<file path="config.mk">
export PLATFORM = asap7
export DESIGN_NAME = arb_mux
export DESIGN_NICKNAME = d
export VERILOG_FILES = /design/src/rtl/arb_mux.sv
export SDC_FILE = /design/constraint.sdc
export NUM_CORES = 1
export LEC_CHECK = 0
export BUFFER_PORTS_ARGS = -buffer_cell BUFx2_ASAP7_75t_R
export CORE_ASPECT_RATIO = 1.75
export CORE_UTILIZATION = 48
export CORNER = BC
export DETAILED_ROUTE_END_ITERATION = 8
export GPL_TIMING_DRIVEN = 0
export PLACE_DENSITY = 0.84
export SLEW_MARGIN = 20
export SYNTH_ARGS = -nofsm -noshare
export SYNTH_HDL_FRONTEND = slang
export SYNTH_SLANG_ARGS = --single-unit
</file>
<file path="constraint.sdc">
# times in ps, capacitances in fF
create_clock -name clk -period 420 [get_ports clk]
set_input_delay 63 -clock clk [delete_from_list [all_inputs] [get_ports clk]]
set_output_delay 63 -clock clk [all_outputs]
set_load 0.5 [all_outputs]
</file>
<file path="src/rtl/arb_mux.sv">
// Round-robin N:1 arbitrating mux with a single registered output stage.
// Optional grant locking is compiled in when ARB_MUX_LOCK_EN is defined.
module arb_mux #(
    parameter int unsigned WIDTH = 32,
    parameter int unsigned NCH   = 8,
    parameter int unsigned SELW  = 3
) (
    input  logic                   clk,
    input  logic                   reset_n,
    input  logic [NCH-1:0]         in_valid,
    input  logic [NCH*WIDTH-1:0]   in_data,
`ifdef ARB_MUX_LOCK_EN
    input  logic [NCH-1:0]         in_lock,
`endif
    output logic [NCH-1:0]         in_ready,
    output logic                   out_valid,
    output logic [WIDTH-1:0]       out_data,
    output logic [SELW-1:0]        out_src,
    input  logic                   out_ready
);

    logic [SELW-1:0]  last_grant;
    logic             load_en;
    logic             rr_found;
    logic [SELW-1:0]  rr_idx;
    logic             win_found;
    logic [SELW-1:0]  win_idx;
    logic             grant_en;
    logic             in_xfer;
    logic [WIDTH-1:0] sel_data;
    int unsigned      cand;

    assign load_en = ~out_valid | out_ready;

    // Search starts one past the last grant and wraps at NCH-1.
    always_comb begin
        rr_found = 1'b0;
        rr_idx   = '0;
        cand     = 0;
        for (int unsigned k = 1; k <= NCH; k++) begin
            cand = (32'(last_grant) + k) % NCH;
            if (!rr_found && in_valid[SELW'(cand)]) begin
                rr_found = 1'b1;
                rr_idx   = SELW'(cand);
            end
        end
    end

`ifdef ARB_MUX_LOCK_EN
    logic            lock_active;
    logic [SELW-1:0] lock_owner;

    // A locked owner is the only candidate, even while it is idle.
    always_comb begin
        win_found = rr_found;
        win_idx   = rr_idx;
        if (lock_active) begin
            win_found = in_valid[lock_owner];
            win_idx   = lock_owner;
        end
    end

    // Any owner transfer re-evaluates the lock from its in_lock bit.
    always_ff @(posedge clk) begin
        if (!reset_n) begin
            lock_active <= 1'b0;
            lock_owner  <= '0;
        end else if (in_xfer) begin
            lock_active <= in_lock[win_idx];
            lock_owner  <= win_idx;
        end
    end
`else
    always_comb begin
        win_found = rr_found;
        win_idx   = rr_idx;
    end
`endif

    assign grant_en = reset_n & load_en & win_found;
    assign in_xfer  = grant_en;

    always_comb begin
        in_ready = '0;
        if (grant_en) begin
            in_ready[win_idx] = 1'b1;
        end
    end

    always_comb begin
        sel_data = '0;
        for (int i = 0; i < int'(NCH); i++) begin
            if (win_idx == SELW'(i)) begin
                sel_data = in_data[i*WIDTH +: WIDTH];
            end
        end
    end

    // Output stage: load on input transfer, otherwise drain on output transfer.
    always_ff @(posedge clk) begin
        if (!reset_n) begin
            out_valid  <= 1'b0;
            out_data   <= '0;
            out_src    <= '0;
            last_grant <= SELW'(NCH - 1);
        end else if (in_xfer) begin
            out_valid  <= 1'b1;
            out_data   <= sel_data;
            out_src    <= win_idx;
            last_grant <= win_idx;
        end else if (out_ready) begin
            out_valid  <= 1'b0;
        end
    end

endmodule

</file>
### After elaboration in Yosys (flattened, before gate mapping)

Cells that the tools add are included.

| storage, ports and cells | value |
|---|---|
| bits of input ports | 267 |
| register bits after elaboration | 39 |

| cells by class | value |
|---|---|
| reduce and logical (&&, ||, !) cells | 17 |
| bitwise gates (word level) | 4 |
| order comparisons | 10 |
| multiplexer cells | 45 |
| equal/unequal tests | 7 |
| add/subtract/negate cells | 8 |

Operator list:

| operator | count |
|---|---|
| 32-bit 2-to-1 mux | 8 |
| 3-bit by 4-bit less-than comparator with 1-bit output (second input constant) | 9 |
| 1-bit binary-select mux with 3-bit select | 8 |
| 3-bit 2-to-1 mux | 8 |
| 1-bit 2-to-1 mux | 19 |
| 3-bit adder (second input constant) | 4 |
| 3-bit == test (second input constant) | 4 |
| 1-bit logical AND | 8 |
| 8-bit 2-to-1 mux | 1 |
| 1-bit zero test | 7 |
| 3-bit by 1-bit adder with 3-bit output (second input constant) | 2 |
| 3-bit by 2-bit adder with 3-bit output (second input constant) | 2 |
| 3-bit by 2-bit == test with 1-bit output (second input constant) | 2 |
| 1-bit demux with 3-bit select | 1 |
| 3-bit by 1-bit == test with 1-bit output (second input constant) | 1 |
| 3-bit by 1-bit greater-or-equal comparator with 1-bit output (second input constant) | 1 |
| 3-bit zero test | 1 |
| 1-bit AND | 2 |
| 2-bit nonzero test | 1 |
| 1-bit inverter | 1 |
| 1-bit bitwise OR | 1 |

### Logic depth before layout (Yosys ltp)

Gate-level depths: netlist of run 1.

| logic depth | value |
|---|---|
| depth in word-level cells | 34 |
| mapped depth | 16 |
| gate-level depth less buffers | 10 |

### Least setup slack after synthesis of run 1

Ideal clock, no wire load.

| path | value |
|---|---|
| path type | register to output |
| from | reg last_grant[1] |
| to | out in_ready[1] |
| buffers on the path | 4 |
| cell stages (with the launch flop) | 13 |
| slack | 50.3 ps |
| arrival time | 306.7 ps |
| path through | DFFHQNx1 -> BUFx12f -> BUFx12f -> INVx1 -> AO21x1 -> AO32x1 -> OR4x1 -> OR4x1 -> OR3x1 -> AND3x1 -> BUFx3 -> BUFx2 -> AND4x1 |

| between the ends | value |
|---|---|
| longest elaborated chain between the ends | 30 |

RTL lines:

| element | RTL line | RTL |
|---|---|---|
| from (decl) | 22 | `logic [SELW-1:0] last_grant;` |
| from (signal assigned) | 105 | `last_grant <= SELW'(NCH - 1);` |
| from (signal assigned) | 110 | `last_grant <= win_idx;` |
| 3-bit by 1-bit adder with 3-bit output | 41 | `cand = (32'(last_grant) + k) % NCH;` |
| 1-bit binary-select mux with 3-bit select | 42 | `if (!rr_found && in_valid[SELW'(cand)]) begin` |
| 1-bit 2-to-1 mux (implied by the code) | 42 |  |
| 1-bit 2-to-1 mux | 42 |  |
| 1-bit zero test | 42 |  |
| 1-bit logical AND | 42 |  |
| 1-bit 2-to-1 mux | 42 |  |
| 1-bit zero test | 42 |  |
| [... 14 more ...] | n/a |  |
| 1-bit zero test | 42 |  |
| 1-bit logical AND | 42 |  |
| 3-bit 2-to-1 mux | 42 |  |
| 3-bit by 4-bit less-than comparator with 1-bit output (implied by the code) / 3-bit by 1-bit greater-or-equal comparator with 1-bit output (equally long branches) | 86 | `in_ready[win_idx] = 1'b1;` |
| 1-bit logical AND (implied by the code) | 86 |  |
| 1-bit 2-to-1 mux (implied by the code) | 86 |  |
| 1-bit demux with 3-bit select | 86 |  |
| 8-bit 2-to-1 mux (*) | 85 | `if (grant_en) begin` |
| to (decl) | 15 | `output logic [NCH-1:0] in_ready,` |

Every way passes the cells marked *; elsewhere a longest branch is shown, timed or not. The select of a mux whose other input is x is not followed.

### Worst setup path after layout of run 1

| path | value |
|---|---|
| from | reg last_grant[1] |
| to | out in_ready[2] |

The elaborated chain is that of the path after synthesis.

==> impl_metrics.prom, run 1 <==
# TYPE chip_impl_metric gauge
chip_impl_metric{name="worst_tran_pin_value",unit="ps"} 61.02
chip_impl_metric{name="final_core_util",unit=""} 0.6951
chip_impl_metric{name="dr.first_iter.drc_count",unit=""} 264
chip_impl_info{name="violations",value="setup timing"} 1
chip_impl_metric{name="final.setup_skew",unit="ps"} 3.806
chip_impl_metric{name="detail_route.first_pass.iterations",unit=""} 4
chip_impl_metric{name="grt_max_degree",unit=""} 20
chip_impl_metric{name="areaGrowthSynthToFinish",unit="%"} 41.56
chip_impl_metric{name="setup_viol",unit=""} 3
chip_impl_metric{name="grt_pass1_wl",unit="um"} 4360
chip_impl_metric{name="last_weighted_congestion_value_of_the_routability_driven_placer",unit=""} 0.6333
chip_impl_info{name="worstPathCellList",value="BUFx12 > BUFx12f > AND2x4 > AO21x2 > AO32x1 > OR4x1 > BUFx3 > OR3x1 > AOI21x1 > OA31x2 > BUFx6f > AND3x1 > BUFx3"} 1
chip_impl_metric{name="critical-path-max-stage-delay",unit="ps"} 40
chip_impl_metric{name="syn-instance-count",unit=""} 593
chip_impl_metric{name="number_of_buffers_inserted_by_hold_repair_at_cts",unit=""} 0
chip_impl_info{name="outcome",value="finished with violations"} 1
chip_impl_metric{name="number_of_antenna_diodes",unit=""} 0
chip_impl_metric{name="syn_nets",unit=""} 860
chip_impl_metric{name="synth.top_cell.area_share",unit=""} 0.1574
chip_impl_metric{name="clock-sinks",unit=""} 39
chip_impl_metric{name="max_cap_viol_count",unit=""} 0
chip_impl_metric{name="synthesis.area_per_instance",unit="um^2"} 0.1218
chip_impl_metric{name="clk_transition_reported_paths",unit="ps"} 20
chip_impl_metric{name="hold_viol_final",unit=""} 0
chip_impl_info{name="synthTopCellsByArea",value="DFFHQNx1 (16%), AND3x1 (14%), OA31x2 (10%)"} 1
chip_impl_metric{name="seqCellArea",unit="um^2"} 11.37
chip_impl_info{name="timing.setup.critical_path_class",value="flip-flop to output pin"} 1
chip_impl_info{name="hp-class",value="input pin to flip-flop"} 1
chip_impl_metric{name="nFillCells",unit=""} 840
chip_impl_metric{name="wire_per_inst",unit="um"} 3.005
chip_impl_metric{name="maxClockFrequency",unit="MHz"} 2361
chip_impl_metric{name="rows",unit=""} 59
chip_impl_metric{name="cts-htree-levels",unit=""} 2
chip_impl_info{name="worst_path_most_repeated_cell",value="BUFx3"} 1
chip_impl_metric{name="insertion_delay",unit="ps"} 44
chip_impl_info{name="cp_slowest_cell",value="DFFHQNx1"} 1
chip_impl_info{name="ys_dominant_reg_cell",value="DFFHQNx1"} 1
chip_impl_metric{name="postSynthRegisterBits",unit=""} 39
chip_impl_info{name="cpLargestDelayFamily",value="compound AO/OA/AOI/OAI gates"} 1
chip_impl_metric{name="dieArea",unit="um^2"} 205.4
chip_impl_metric{name="yosys_warnings",unit=""} 1
chip_impl_metric{name="worst-path-max-fanout",unit=""} 10
chip_impl_metric{name="ant_nets",unit=""} 0
chip_impl_metric{name="adder_cell_fraction_of_synth_area",unit=""} 0
chip_impl_metric{name="vias",unit=""} 8564
chip_impl_metric{name="required_time_of_the_critical_path",unit="ps"} 357
chip_impl_metric{name="drt-total-wl",unit="um"} 3161
chip_impl_metric{name="synth-seq-area-share",unit=""} 0.1574
chip_impl_metric{name="synthesis.area",unit="um^2"} 72.23
chip_impl_metric{name="overflow",unit=""} 0
chip_impl_info{name="setup_repair_after_global_routing_missed_its_margin",value="true"} 1
chip_impl_metric{name="synth_xor_area_frac",unit=""} 0.01776
chip_impl_metric{name="fp.dieW",unit="um"} 11.27
chip_impl_info{name="cts_tree",value="built"} 1
chip_impl_metric{name="detailed_place_hpwl",unit="um"} 2619
chip_impl_metric{name="dpl.cell_count",unit=""} 1021
chip_impl_metric{name="post_route_drc_violation_count",unit=""} 0
chip_impl_metric{name="post_route_cells_drive_above_1_share",unit=""} 0.6071
chip_impl_metric{name="multi_input_comb_area",unit="um^2"} 53.73
chip_impl_metric{name="dieHeight",unit="um"} 18.23
chip_impl_info{name="post-synth-top-area-cell",value="DFFHQNx1"} 1
chip_impl_metric{name="fin_crit_sh",unit=""} 1.008
chip_impl_metric{name="arrival",unit="ps"} 361
chip_impl_metric{name="synth-compound-area-share",unit=""} 0.3934
chip_impl_metric{name="cts_inserted_buffers",unit=""} 5
chip_impl_info{name="clk_root_buffer_cell",value="BUFx4"} 1
chip_impl_metric{name="finalNonFillerCells",unit=""} 1052
chip_impl_metric{name="cts_buffer_depth",unit=""} 2
chip_impl_metric{name="core_area",unit="um^2"} 147.1
chip_impl_metric{name="yosys.cell_types.count",unit=""} 41
chip_impl_metric{name="slew_viol_final",unit=""} 0
chip_impl_metric{name="worst_hold_slack",unit="ps"} 38.00
chip_impl_metric{name="finalWorstPathRequiredPeriod",unit="ps"} 423.6
chip_impl_info{name="synth_comb_area_leader",value="compound AO/OA/AOI/OAI gates"} 1
chip_impl_metric{name="postLayoutSetupSlackWorst",unit="ps"} -3.552
chip_impl_metric{name="floorplan.io_pins",unit=""} 311
chip_impl_metric{name="worstPathBufferInverterCount",unit=""} 5
chip_impl_metric{name="number_of_global_route_vias_before_repair",unit=""} 7739
chip_impl_metric{name="vias_per_cell",unit=""} 8.141
chip_impl_metric{name="io_buffer_count",unit=""} 310
chip_impl_metric{name="grt.total_usage",unit=""} 0.1767
chip_impl_metric{name="starting_density_of_the_core",unit=""} 0.4910
chip_impl_info{name="crit_path_start_kind",value="flip-flop"} 1
chip_impl_metric{name="simple_gate_share_of_the_synthesized_area",unit=""} 0.3252
chip_impl_metric{name="worst_max_slew_margin_expressed_relative_to_the_limit",unit=""} 0.8093
chip_impl_metric{name="synthArstFlopShare",unit=""} 0
chip_impl_metric{name="final_nets",unit=""} 1200
chip_impl_metric{name="setup_total_negative_slack",unit="ps"} -7.021
chip_impl_info{name="crit_path_end_kind",value="output pin"} 1
worst register-to-register path, stage by stage (launching register included):
cell	delay (ps)
DFFHQNx1	40
BUFx12	23
BUFx12f	17
AND2x4	16
AO21x2	23
AO32x1	30
OR4x1	32
BUFx3	17
OR3x1	24
AOI21x1	17
OA31x2	26
BUFx3	18
AND2x2	29
BUFx2	34
AO222x2	28
OA31x2	20
routing by layer:
| metal | global-route usage | up-vias | wire (um) | part of all wire |
|---|---|---|---|---|
| M1 | - | 3054 | - | - |
| M2 | 0.3224 | 4314 | 813 | 0.26 |
| M3 | 0.3919 | 951 | 1567 | 0.50 |
| M4 | 0.05139 | 245 | 483 | 0.15 |
| M5 | 0.09005 | 0 | 297 | 0.094 |
| M6 | 0 | 0 | 0 | 0 |
| M7 | 0 | - | 0 | 0 |
cells in the mapped netlist, types with 2 or more instances:
master / number
AND3x1: 113
INVx1: 45
AO21x1: 43
DFFHQNx1: 39
BUFx2: 37
AO222x2: 34
OA31x2: 34
AND2x2: 22
OR3x1: 22
OR4x1: 21
BUFx3: 18
OA211x2: 16
AO33x2: 15
NAND2x1: 15
AND4x1: 14
NOR3x1: 12
OR5x1: 12
OA21x2: 11
AO32x1: 10
AO221x1: 6
AOI22x1: 6
XNOR2x2: 6
AO211x2: 5
BUFx6f: 5
NOR2x1: 4
OAI21x1: 4
AND2x4: 2
AO22x1: 2
AOI211x1: 2
AOI21x1: 2
AOI221x1: 2
BUFx12f: 2
NAND2x2: 2
OA33x2: 2
XOR2x2: 2
final cells by class:
cell class / instances / area share
flip-flops and latches: 39 / 0.1112
clock buffers: 8 / 0.008698
plain buffers: 58 / 0.05561
inverters: 46 / 0.01996
repair buffers: 338 / 0.2454
multi-input cells: 445 / 0.5255
well taps: 118 / 0.03365
state kept, by name (all words and copies together), names as in the netlist:
register / count
out_src: 3
last_grant: 3
out_data: 32
out_valid: 1
kinds of logic (layout without fill, tap and decap cells):
kind of cell           after synthesis  in the layout
AO/OA/AOI/OAI                      194            194
XOR/XNOR                             8              8
buffers and inverters              109            450
flip-flops                          39             39
AND/OR/NAND/NOR                    243            243
cells in the final DEF, fill, tap and decap left out, types with 10 or more instances in the layout:
master      n
AND2x2     18
AND3x1    113
AND4x1     13
AO21x1     42
AO222x2    34
AO32x1     10
AO33x2     15
BUFx2     337
BUFx3      45
BUFx6f     10
DFFHQNx1   39
INVx1      44
NAND2x1    13
NOR3x1     11
OA211x2    16
OA21x2     11
OA31x2     34
OR3x1      21
OR4x1      20
OR5x1      12
through the flow:
stage                     setup WS [ps]  cell area (um^2)
after floorplan                   50.28             72.23
after global placement            5.527             98.27
after detailed placement          5.949             98.27
after CTS                        0.1947             100.5
after global routing             -9.790             102.3
final                            -3.552             102.3
final timing paths:
| path | start | end | slack (ps) | depth (start not counted) |
|---|---|---|---|---|
| max | last_grant[1] | in_ready[2] | -4 | 13 |
| min | out_ready | out_valid | 38 | 3 |
| max reg2reg | last_grant[1] | out_data[14] | 17 | 15 |
| min reg2reg | out_src[2] | out_src[2] | 48 | 2 |
what timing repair did:
item,CTS,global route
pin swaps,13,10
setup buffers,10,18
setup endpoints to repair,8,8
resized for setup,26,9
endpoints found under the hold margin,0,0
Power of run 1 is not shown: default switching activity piles up to over one toggle a cycle in this logic, so the estimate is an artifact.
==> run 2: changes to the inputs <==
Settings changed: ABC_AREA set to 1, CORE_UTILIZATION 48 to 51.
==> run 2 against run 1 <==
  * The run still ends with setup timing unresolved
  * Critical path depth grew 5
  * Die area is 22% higher
  * First-iteration DRC count down 77%
  * Hold slack worse by 6.1 ps
  * Sequential share of layout area fell by 2.7 points
  * Synthesized area is 34% higher
  * Clock skew decreased by 0.71 ps
  * Via count grew 5.8%
  * Global-route usage down 3.0 points
  * Non-clock buffer count increased by 37
  * Fmax is 2.5% lower
  * Cell area rose by 32%
  * Critical endpoint is now in_ready[3]
==> impl_metrics.prom, run 2 <==
# TYPE chip_impl_metric gauge
chip_impl_info{name="layout_commonest_cell",value="BUFx2"} 1
chip_impl_metric{name="dpl.cell_count",unit=""} 1329
chip_impl_metric{name="drt-total-wl",unit="um"} 3181
chip_impl_metric{name="finalNonFillerCells",unit=""} 1411
chip_impl_metric{name="ant_nets",unit=""} 0
chip_impl_metric{name="slew_viol_final",unit=""} 0
chip_impl_info{name="cts_tree",value="built"} 1
chip_impl_info{name="setup_repair_after_global_routing_missed_its_margin",value="true"} 1
chip_impl_metric{name="synth_xor_area_frac",unit=""} 0.009961
chip_impl_metric{name="floorplan.io_pins",unit=""} 311
chip_impl_metric{name="dieArea",unit="um^2"} 250.6
chip_impl_metric{name="final.setup_skew",unit="ps"} 3.099
chip_impl_metric{name="clock-sinks",unit=""} 39
chip_impl_metric{name="yosys_warnings",unit=""} 1
chip_impl_info{name="worstPathCellList",value="BUFx6f > XNOR2x2 > BUFx3 > NOR2x2 > OAI21x1 > NAND2x2 > NOR2x2 > BUFx3 > NAND2x1 > NAND2x1 > AO21x1 > AO21x2 > NAND2x2 > INVx4 > BUFx12f > NAND2x2 > NOR2x1 > BUFx3"} 1
chip_impl_metric{name="standard_cell_area_after_detailed_placement",unit="um^2"} 123.3
chip_impl_metric{name="grt_pass1_wl",unit="um"} 4545
chip_impl_info{name="hp-class",value="input pin to flip-flop"} 1
chip_impl_metric{name="route.m4.wl",unit="um"} 341
chip_impl_metric{name="number_of_antenna_diodes",unit=""} 0
chip_impl_info{name="synth_comb_area_leader",value="simple AND/OR/NAND/NOR gates"} 1
chip_impl_metric{name="postLayoutSetupSlackWorst",unit="ps"} -14.36
chip_impl_info{name="violations",value="setup timing"} 1
chip_impl_metric{name="synthesis.area_per_instance",unit="um^2"} 0.1092
chip_impl_metric{name="synth-compound-area-share",unit=""} 0.1644
chip_impl_info{name="post-synth-top-area-cell",value="NAND2x1"} 1
chip_impl_metric{name="grt_max_degree",unit=""} 20
chip_impl_metric{name="fp.dieW",unit="um"} 12.40
chip_impl_metric{name="core_area",unit="um^2"} 187.6
chip_impl_info{name="ys_dominant_reg_cell",value="DFFHQNx1"} 1
chip_impl_metric{name="syn_nets",unit=""} 1152
chip_impl_metric{name="io_buffer_count",unit=""} 310
chip_impl_info{name="crit_path_end_kind",value="output pin"} 1
chip_impl_metric{name="synthArstFlopShare",unit=""} 0
chip_impl_metric{name="synth.top_cell.area_share",unit=""} 0.1684
chip_impl_info{name="synth_commonest_cells",value="NAND2x1 (186), INVx1 (149), NOR2x1 (120)"} 1
chip_impl_info{name="regMostFlops",value="out_data"} 1
chip_impl_metric{name="cts_buffer_depth",unit=""} 2
chip_impl_info{name="cp_slowest_cell",value="DFFHQNx1"} 1
chip_impl_metric{name="fin_crit_sh",unit=""} 1.034
chip_impl_metric{name="final_nets",unit=""} 1543
chip_impl_metric{name="drt-m2-wl",unit="um"} 890
chip_impl_metric{name="vias",unit=""} 9063
chip_impl_metric{name="hold_viol_final",unit=""} 0
chip_impl_metric{name="m3_wirelength",unit="um"} 1620
chip_impl_info{name="synth.most_common_cell",value="NAND2x1"} 1
chip_impl_metric{name="dr.first_iter.drc_count",unit=""} 62
chip_impl_metric{name="worst-path-max-fanout",unit=""} 8
chip_impl_metric{name="finalWorstPathRequiredPeriod",unit="ps"} 434.4
chip_impl_info{name="timing.setup.critical_path_class",value="flip-flop to output pin"} 1
chip_impl_metric{name="post_route_cells_drive_above_1_share",unit=""} 0.3962
chip_impl_metric{name="yosys.cell_types.count",unit=""} 30
chip_impl_metric{name="critical-path-max-stage-delay",unit="ps"} 44
chip_impl_info{name="outcome",value="finished with violations"} 1
chip_impl_metric{name="last_weighted_congestion_value_of_the_routability_driven_placer",unit=""} 0.5765
chip_impl_metric{name="setup_total_negative_slack",unit="ps"} -80.14
chip_impl_info{name="crit_path_start_kind",value="flip-flop"} 1
chip_impl_metric{name="place_ws",unit="ps"} -49.38
chip_impl_metric{name="simple_gate_share_of_the_synthesized_area",unit=""} 0.5875
chip_impl_metric{name="detailed_place_hpwl",unit="um"} 2557
chip_impl_metric{name="final_design_area_no_fill",unit="um^2"} 134.7
chip_impl_metric{name="synthesis.area",unit="um^2"} 96.61
chip_impl_metric{name="clk_transition_reported_paths",unit="ps"} 22
chip_impl_metric{name="starting_density_of_the_core",unit=""} 0.5151
chip_impl_metric{name="cts-htree-levels",unit=""} 2
chip_impl_metric{name="synth-seq-area-share",unit=""} 0.1177
chip_impl_metric{name="syn-instance-count",unit=""} 885
chip_impl_metric{name="detail_route.first_pass.iterations",unit=""} 4
chip_impl_metric{name="maxClockFrequency",unit="MHz"} 2302
chip_impl_metric{name="overflow",unit=""} 0
chip_impl_metric{name="required_time_of_the_critical_path",unit="ps"} 357
chip_impl_metric{name="wire_per_inst",unit="um"} 2.254
chip_impl_metric{name="cts_inserted_buffers",unit=""} 5
chip_impl_metric{name="areaGrowthSynthToFinish",unit="%"} 39.41
chip_impl_info{name="biggestRegsByFlops",value="out_data (32), last_grant (3), out_src (3)"} 1
chip_impl_metric{name="insertion_delay",unit="ps"} 44
chip_impl_metric{name="setup_viol",unit=""} 8
chip_impl_info{name="clk_root_buffer_cell",value="BUFx4"} 1
chip_impl_metric{name="worst_tran_pin_value",unit="ps"} 66.82
chip_impl_metric{name="largest_register_ffs",unit=""} 32
chip_impl_metric{name="post_route_drc_violation_count",unit=""} 0
chip_impl_metric{name="number_of_global_route_vias_before_repair",unit=""} 9033
chip_impl_metric{name="worst_max_slew_margin_expressed_relative_to_the_limit",unit=""} 0.7912
chip_impl_metric{name="dieHeight",unit="um"} 20.21
chip_impl_metric{name="adder_cell_fraction_of_synth_area",unit=""} 0
chip_impl_metric{name="max_cap_viol_count",unit=""} 0
chip_impl_info{name="synthTopCellsByArea",value="NAND2x1 (17%), NOR3x1 (15%), NAND3x1 (12%)"} 1
chip_impl_metric{name="grt.total_usage",unit=""} 0.1465
chip_impl_metric{name="arrival",unit="ps"} 371
chip_impl_metric{name="rows",unit=""} 67
chip_impl_metric{name="postSynthRegisterBits",unit=""} 39
chip_impl_metric{name="vias_per_cell",unit=""} 6.423
chip_impl_metric{name="number_of_buffers_inserted_by_hold_repair_at_cts",unit=""} 0
chip_impl_info{name="most_frequent_cells_in_the_layout",value="BUFx2 (314), NAND2x1 (177), INVx1 (144)"} 1
-- run 2: timing repair --
action                                  4_1_cts  5_1_grt
endpoints found under the setup margin       22       40
hold endpoints to repair                      0        0
setup buffers                                52       28
gates resized for setup                      56       33
pin swaps                                    28       36
-- run 2: per-stage QoR --
stage | hold WS, ps | utilization
2_1_floorplan | 43.49 | -
3_3_place_gp | 44.87 | 0.6574
3_5_place_dp | 44.58 | 0.6574
4_1_cts | 32.26 | 0.7000
5_1_grt | 31.13 | 0.7181
6_report | 31.90 | 0.7181
-- run 2: final timing paths --
| path | start | end | slack (ps) | depth (start not counted) |
|---|---|---|---|---|
| worst max-delay path | last_grant[0] | in_ready[3] | -14 | 18 |
| worst min-delay path | in_data[185] | out_data[25] | 32 | 3 |
| worst max register to register | last_grant[0] | out_data[3] | -2 | 22 |
| worst min register to register | out_data[9] | out_data[9] | 45 | 2 |
-- run 2: worst max-delay path, delay by kind of cell, from the launching register on --
family	cells	cell delay, ps
and+or+nand+nor	8	95
AOI/OAI and AO/OA	3	49
DFF	1	44
xor gates and xnor gates	1	36
buffers and inverters	6	94
-- run 2: cells by family after synthesis --
kind of cell | count (synthesis)
XOR/XNOR | 6
flip-flops | 39
AO/OA/AOI/OAI | 135
buffers and inverters | 202
AND/OR/NAND/NOR | 503
-- run 2: area by class of cell --
| cell class | count | area, um^2 |
|---|---|---|
| multi-input cells | 644 | 75.58 |
| fillers | 989 | 52.88 |
| repair buffers | 390 | 30.46 |
| flip-flops and latches | 39 | 11.37 |
| inverters | 153 | 6.882 |
| plain buffers | 43 | 5.540 |
| well taps | 134 | 3.907 |
| clock buffers | 7 | 0.8602 |
| clock inverters | 1 | 0.07290 |
-- run 2: metal layers --
layer  vias to the layer above  part of all wire  GRT usage
M7                           -                 0          0
M5                           2              0.10    0.08836
M2                        4695              0.28     0.2523
M1                        3570                 -          -
M6                           2                 0          0
M3                         579              0.51     0.3199
M4                         215              0.11    0.04906
Power of run 2 is left out for the same reason.
==> run 3: changes to the inputs <==
Settings changed: PLACE_DENSITY 0.84 to 0.81.
==> run 3 against run 2 <==
  * Clock skew fell by 0.70 ps
  * Critical path depth increased by 2
  * Routed wire length down 4.4%
  * Utilization down 0.64 points
  * Global-route usage about the same
  * Cell area is 0.89% lower
  * Flip-flop and latch count unchanged
  * Via count is 2.8% lower
  * The run still ends with setup timing unresolved
==> impl_metrics.prom, run 3 (synthesis gave the netlist of run 2 again) <==
# TYPE chip_impl_metric gauge
chip_impl_metric{name="route.m4.wl",unit="um"} 316
chip_impl_metric{name="final_design_area_no_fill",unit="um^2"} 133.5
chip_impl_metric{name="maxClockFrequency",unit="MHz"} 2316
chip_impl_metric{name="grt.total_usage",unit=""} 0.1462
chip_impl_metric{name="nFillCells",unit=""} 1066
chip_impl_info{name="cp_slowest_cell",value="DFFHQNx1"} 1
chip_impl_metric{name="worst_max_slew_margin_expressed_relative_to_the_limit",unit=""} 0.7614
chip_impl_metric{name="fin_crit_sh",unit=""} 1.028
chip_impl_info{name="crit_path_start",value="last_grant[0]"} 1
chip_impl_metric{name="postLayoutSetupSlackWorst",unit="ps"} -11.71
chip_impl_metric{name="grt_max_degree",unit=""} 20
chip_impl_info{name="timing.setup.critical_path_class",value="flip-flop to output pin"} 1
chip_impl_metric{name="largest_register_ffs",unit=""} 32
chip_impl_metric{name="worst_hold_slack",unit="ps"} 32.25
chip_impl_metric{name="core_area",unit="um^2"} 187.6
chip_impl_metric{name="number_of_antenna_diodes",unit=""} 0
chip_impl_metric{name="insertion_delay",unit="ps"} 43
chip_impl_metric{name="starting_density_of_the_core",unit=""} 0.5151
chip_impl_info{name="crit_path_start_kind",value="flip-flop"} 1
chip_impl_info{name="timing.hold.worst.start",value="in_data[78]"} 1
chip_impl_metric{name="hold_viol_final",unit=""} 0
chip_impl_metric{name="cts_inserted_buffers",unit=""} 5
chip_impl_metric{name="dieHeight",unit="um"} 20.21
chip_impl_metric{name="final.setup_skew",unit="ps"} 2.396
chip_impl_metric{name="drt-total-wl",unit="um"} 3042
chip_impl_metric{name="drt-m2-wl",unit="um"} 865
chip_impl_info{name="violations",value="setup timing"} 1
chip_impl_metric{name="floorplan.io_pins",unit=""} 311
chip_impl_metric{name="post_route_drc_violation_count",unit=""} 0
chip_impl_metric{name="areaGrowthSynthToFinish",unit="%"} 38.17
chip_impl_metric{name="worst-path-max-fanout",unit=""} 10
chip_impl_metric{name="grt_pass1_wl",unit="um"} 4545
chip_impl_metric{name="fp.dieW",unit="um"} 12.40
chip_impl_info{name="cts_tree",value="built"} 1
chip_impl_metric{name="worst_tran_pin_value",unit="ps"} 76.35
chip_impl_metric{name="critical-path-max-stage-delay",unit="ps"} 46
chip_impl_metric{name="setup_viol",unit=""} 8
chip_impl_info{name="reg2reg_from",value="last_grant[0]"} 1
chip_impl_metric{name="vias_per_cell",unit=""} 6.259
chip_impl_info{name="cpLargestDelayFamily",value="simple AND/OR/NAND/NOR gates"} 1
chip_impl_metric{name="required_time_of_the_critical_path",unit="ps"} 357
chip_impl_metric{name="final_nets",unit=""} 1539
chip_impl_metric{name="m3_wirelength",unit="um"} 1551
chip_impl_metric{name="rows",unit=""} 67
chip_impl_metric{name="cts_buffer_depth",unit=""} 2
chip_impl_metric{name="overflow",unit=""} 0
chip_impl_metric{name="clk_transition_reported_paths",unit="ps"} 20
chip_impl_metric{name="number_of_buffers_inserted_by_hold_repair_at_cts",unit=""} 0
chip_impl_metric{name="standard_cell_area_after_detailed_placement",unit="um^2"} 123.3
chip_impl_metric{name="vias",unit=""} 8807
chip_impl_metric{name="wire_per_inst",unit="um"} 2.162
chip_impl_metric{name="slew_viol_final",unit=""} 0
chip_impl_metric{name="dieArea",unit="um^2"} 250.6
chip_impl_metric{name="dr.first_iter.drc_count",unit=""} 60
chip_impl_metric{name="arrival",unit="ps"} 369
chip_impl_info{name="clk_root_buffer_cell",value="BUFx4"} 1
chip_impl_metric{name="place_ws",unit="ps"} -49.48
chip_impl_info{name="layout_commonest_cell",value="BUFx2"} 1
chip_impl_info{name="worstPathCellList",value="BUFx6f > BUFx6f > NAND2x1 > NAND2x1 > NOR2x1 > OAI21x1 > NAND2x2 > BUFx3 > NAND2x2 > NOR2x1 > NAND3x1 > NAND2x1 > NOR2x1 > NAND2x1 > NOR2x2 > NAND3x1 > BUFx6f > BUFx12f > NOR2x1 > BUFx3"} 1
chip_impl_info{name="crit_path_end_kind",value="output pin"} 1
chip_impl_metric{name="setup_total_negative_slack",unit="ps"} -70.66
chip_impl_info{name="outcome",value="finished with violations"} 1
chip_impl_info{name="biggestRegsByFlops",value="out_data (32), last_grant (3), out_src (3)"} 1
chip_impl_metric{name="number_of_global_route_vias_before_repair",unit=""} 9092
chip_impl_metric{name="cts-htree-levels",unit=""} 2
chip_impl_metric{name="detail_route.first_pass.iterations",unit=""} 4
chip_impl_metric{name="detailed_place_hpwl",unit="um"} 2521
chip_impl_metric{name="finalWorstPathRequiredPeriod",unit="ps"} 431.7
chip_impl_info{name="most_frequent_cells_in_the_layout",value="BUFx2 (316), NAND2x1 (174), INVx1 (145)"} 1
chip_impl_metric{name="io_buffer_count",unit=""} 310
chip_impl_metric{name="max_cap_viol_count",unit=""} 0
chip_impl_metric{name="clock-sinks",unit=""} 39
chip_impl_metric{name="last_weighted_congestion_value_of_the_routability_driven_placer",unit=""} 0.5880
chip_impl_info{name="setup_repair_after_global_routing_missed_its_margin",value="true"} 1
chip_impl_metric{name="worstPathBufferInverterCount",unit=""} 6
chip_impl_info{name="regMostFlops",value="out_data"} 1
chip_impl_metric{name="post_route_cells_drive_above_1_share",unit=""} 0.3928
chip_impl_info{name="hp-class",value="input pin to flip-flop"} 1
chip_impl_metric{name="ant_nets",unit=""} 0
==> run 3: changes by cell type in the layout (fill, tap and decap cells not counted), moves of 2 or more <==
cell	change
NOR2x1	+2
BUFx12f	-2
NAND2x2	+3
NOR2x2	-2
BUFx2	+2
NAND2x1	-3
==> run 3: per-stage QoR <==
stage | instances | utilization
floorplan | 885 | -
global placement | 1329 | 0.6574
detailed placement | 1329 | 0.6574
CTS | 1390 | 0.7006
global route | 1407 | 0.7117
finish | 1407 | 0.7117
==> run 3: area by class of cell <==
type,count,area (um^2),area share
Inverter,153,6.867,0.05145
Tap cell,134,3.907,0.02927
Buffer,42,5.263,0.03943
Sequential cell,39,11.37,0.08520
Multi-Input combinational cell,644,75.39,0.5648
Clock buffer,6,0.5832,0.004369
Clock inverter,2,0.1458,0.001092
Timing Repair Buffer,387,29.95,0.2244
==> run 3: final timing paths <==
check / to / slack, ps / cells past startpoint
hold / removal: out_data[14] / 32 / 3
hold reg to reg: out_data[28] / 45 / 2
setup / recovery: in_ready[5] / -12 / 20
setup reg to reg: out_data[16] / 12 / 21
==> run 3: timing repair <==
action	in CTS	in global routing
setup buffers	54	22
cloned	1	0
resized for setup	62	19
endpoints found under the setup margin	21	40
pin swaps	33	35
endpoints found under the hold margin	0	0
==> run 3: tightest hold or removal path: stages <==
cell and delay, ps:
BUFx2 11, AOI21x1 8, AOI21x1 7
==> run 3: metal layers <==
layer / vias to the layer above / share of wire / global-route usage
M7: - / 0 / 0
M6: 0 / 0 / 0
M5: 4 / 0.10 / 0.08178
M4: 228 / 0.10 / 0.04517
M3: 548 / 0.51 / 0.3251
M2: 4463 / 0.28 / 0.2540
M1: 3564 / - / -
Power of run 3 is left out for the same reason.
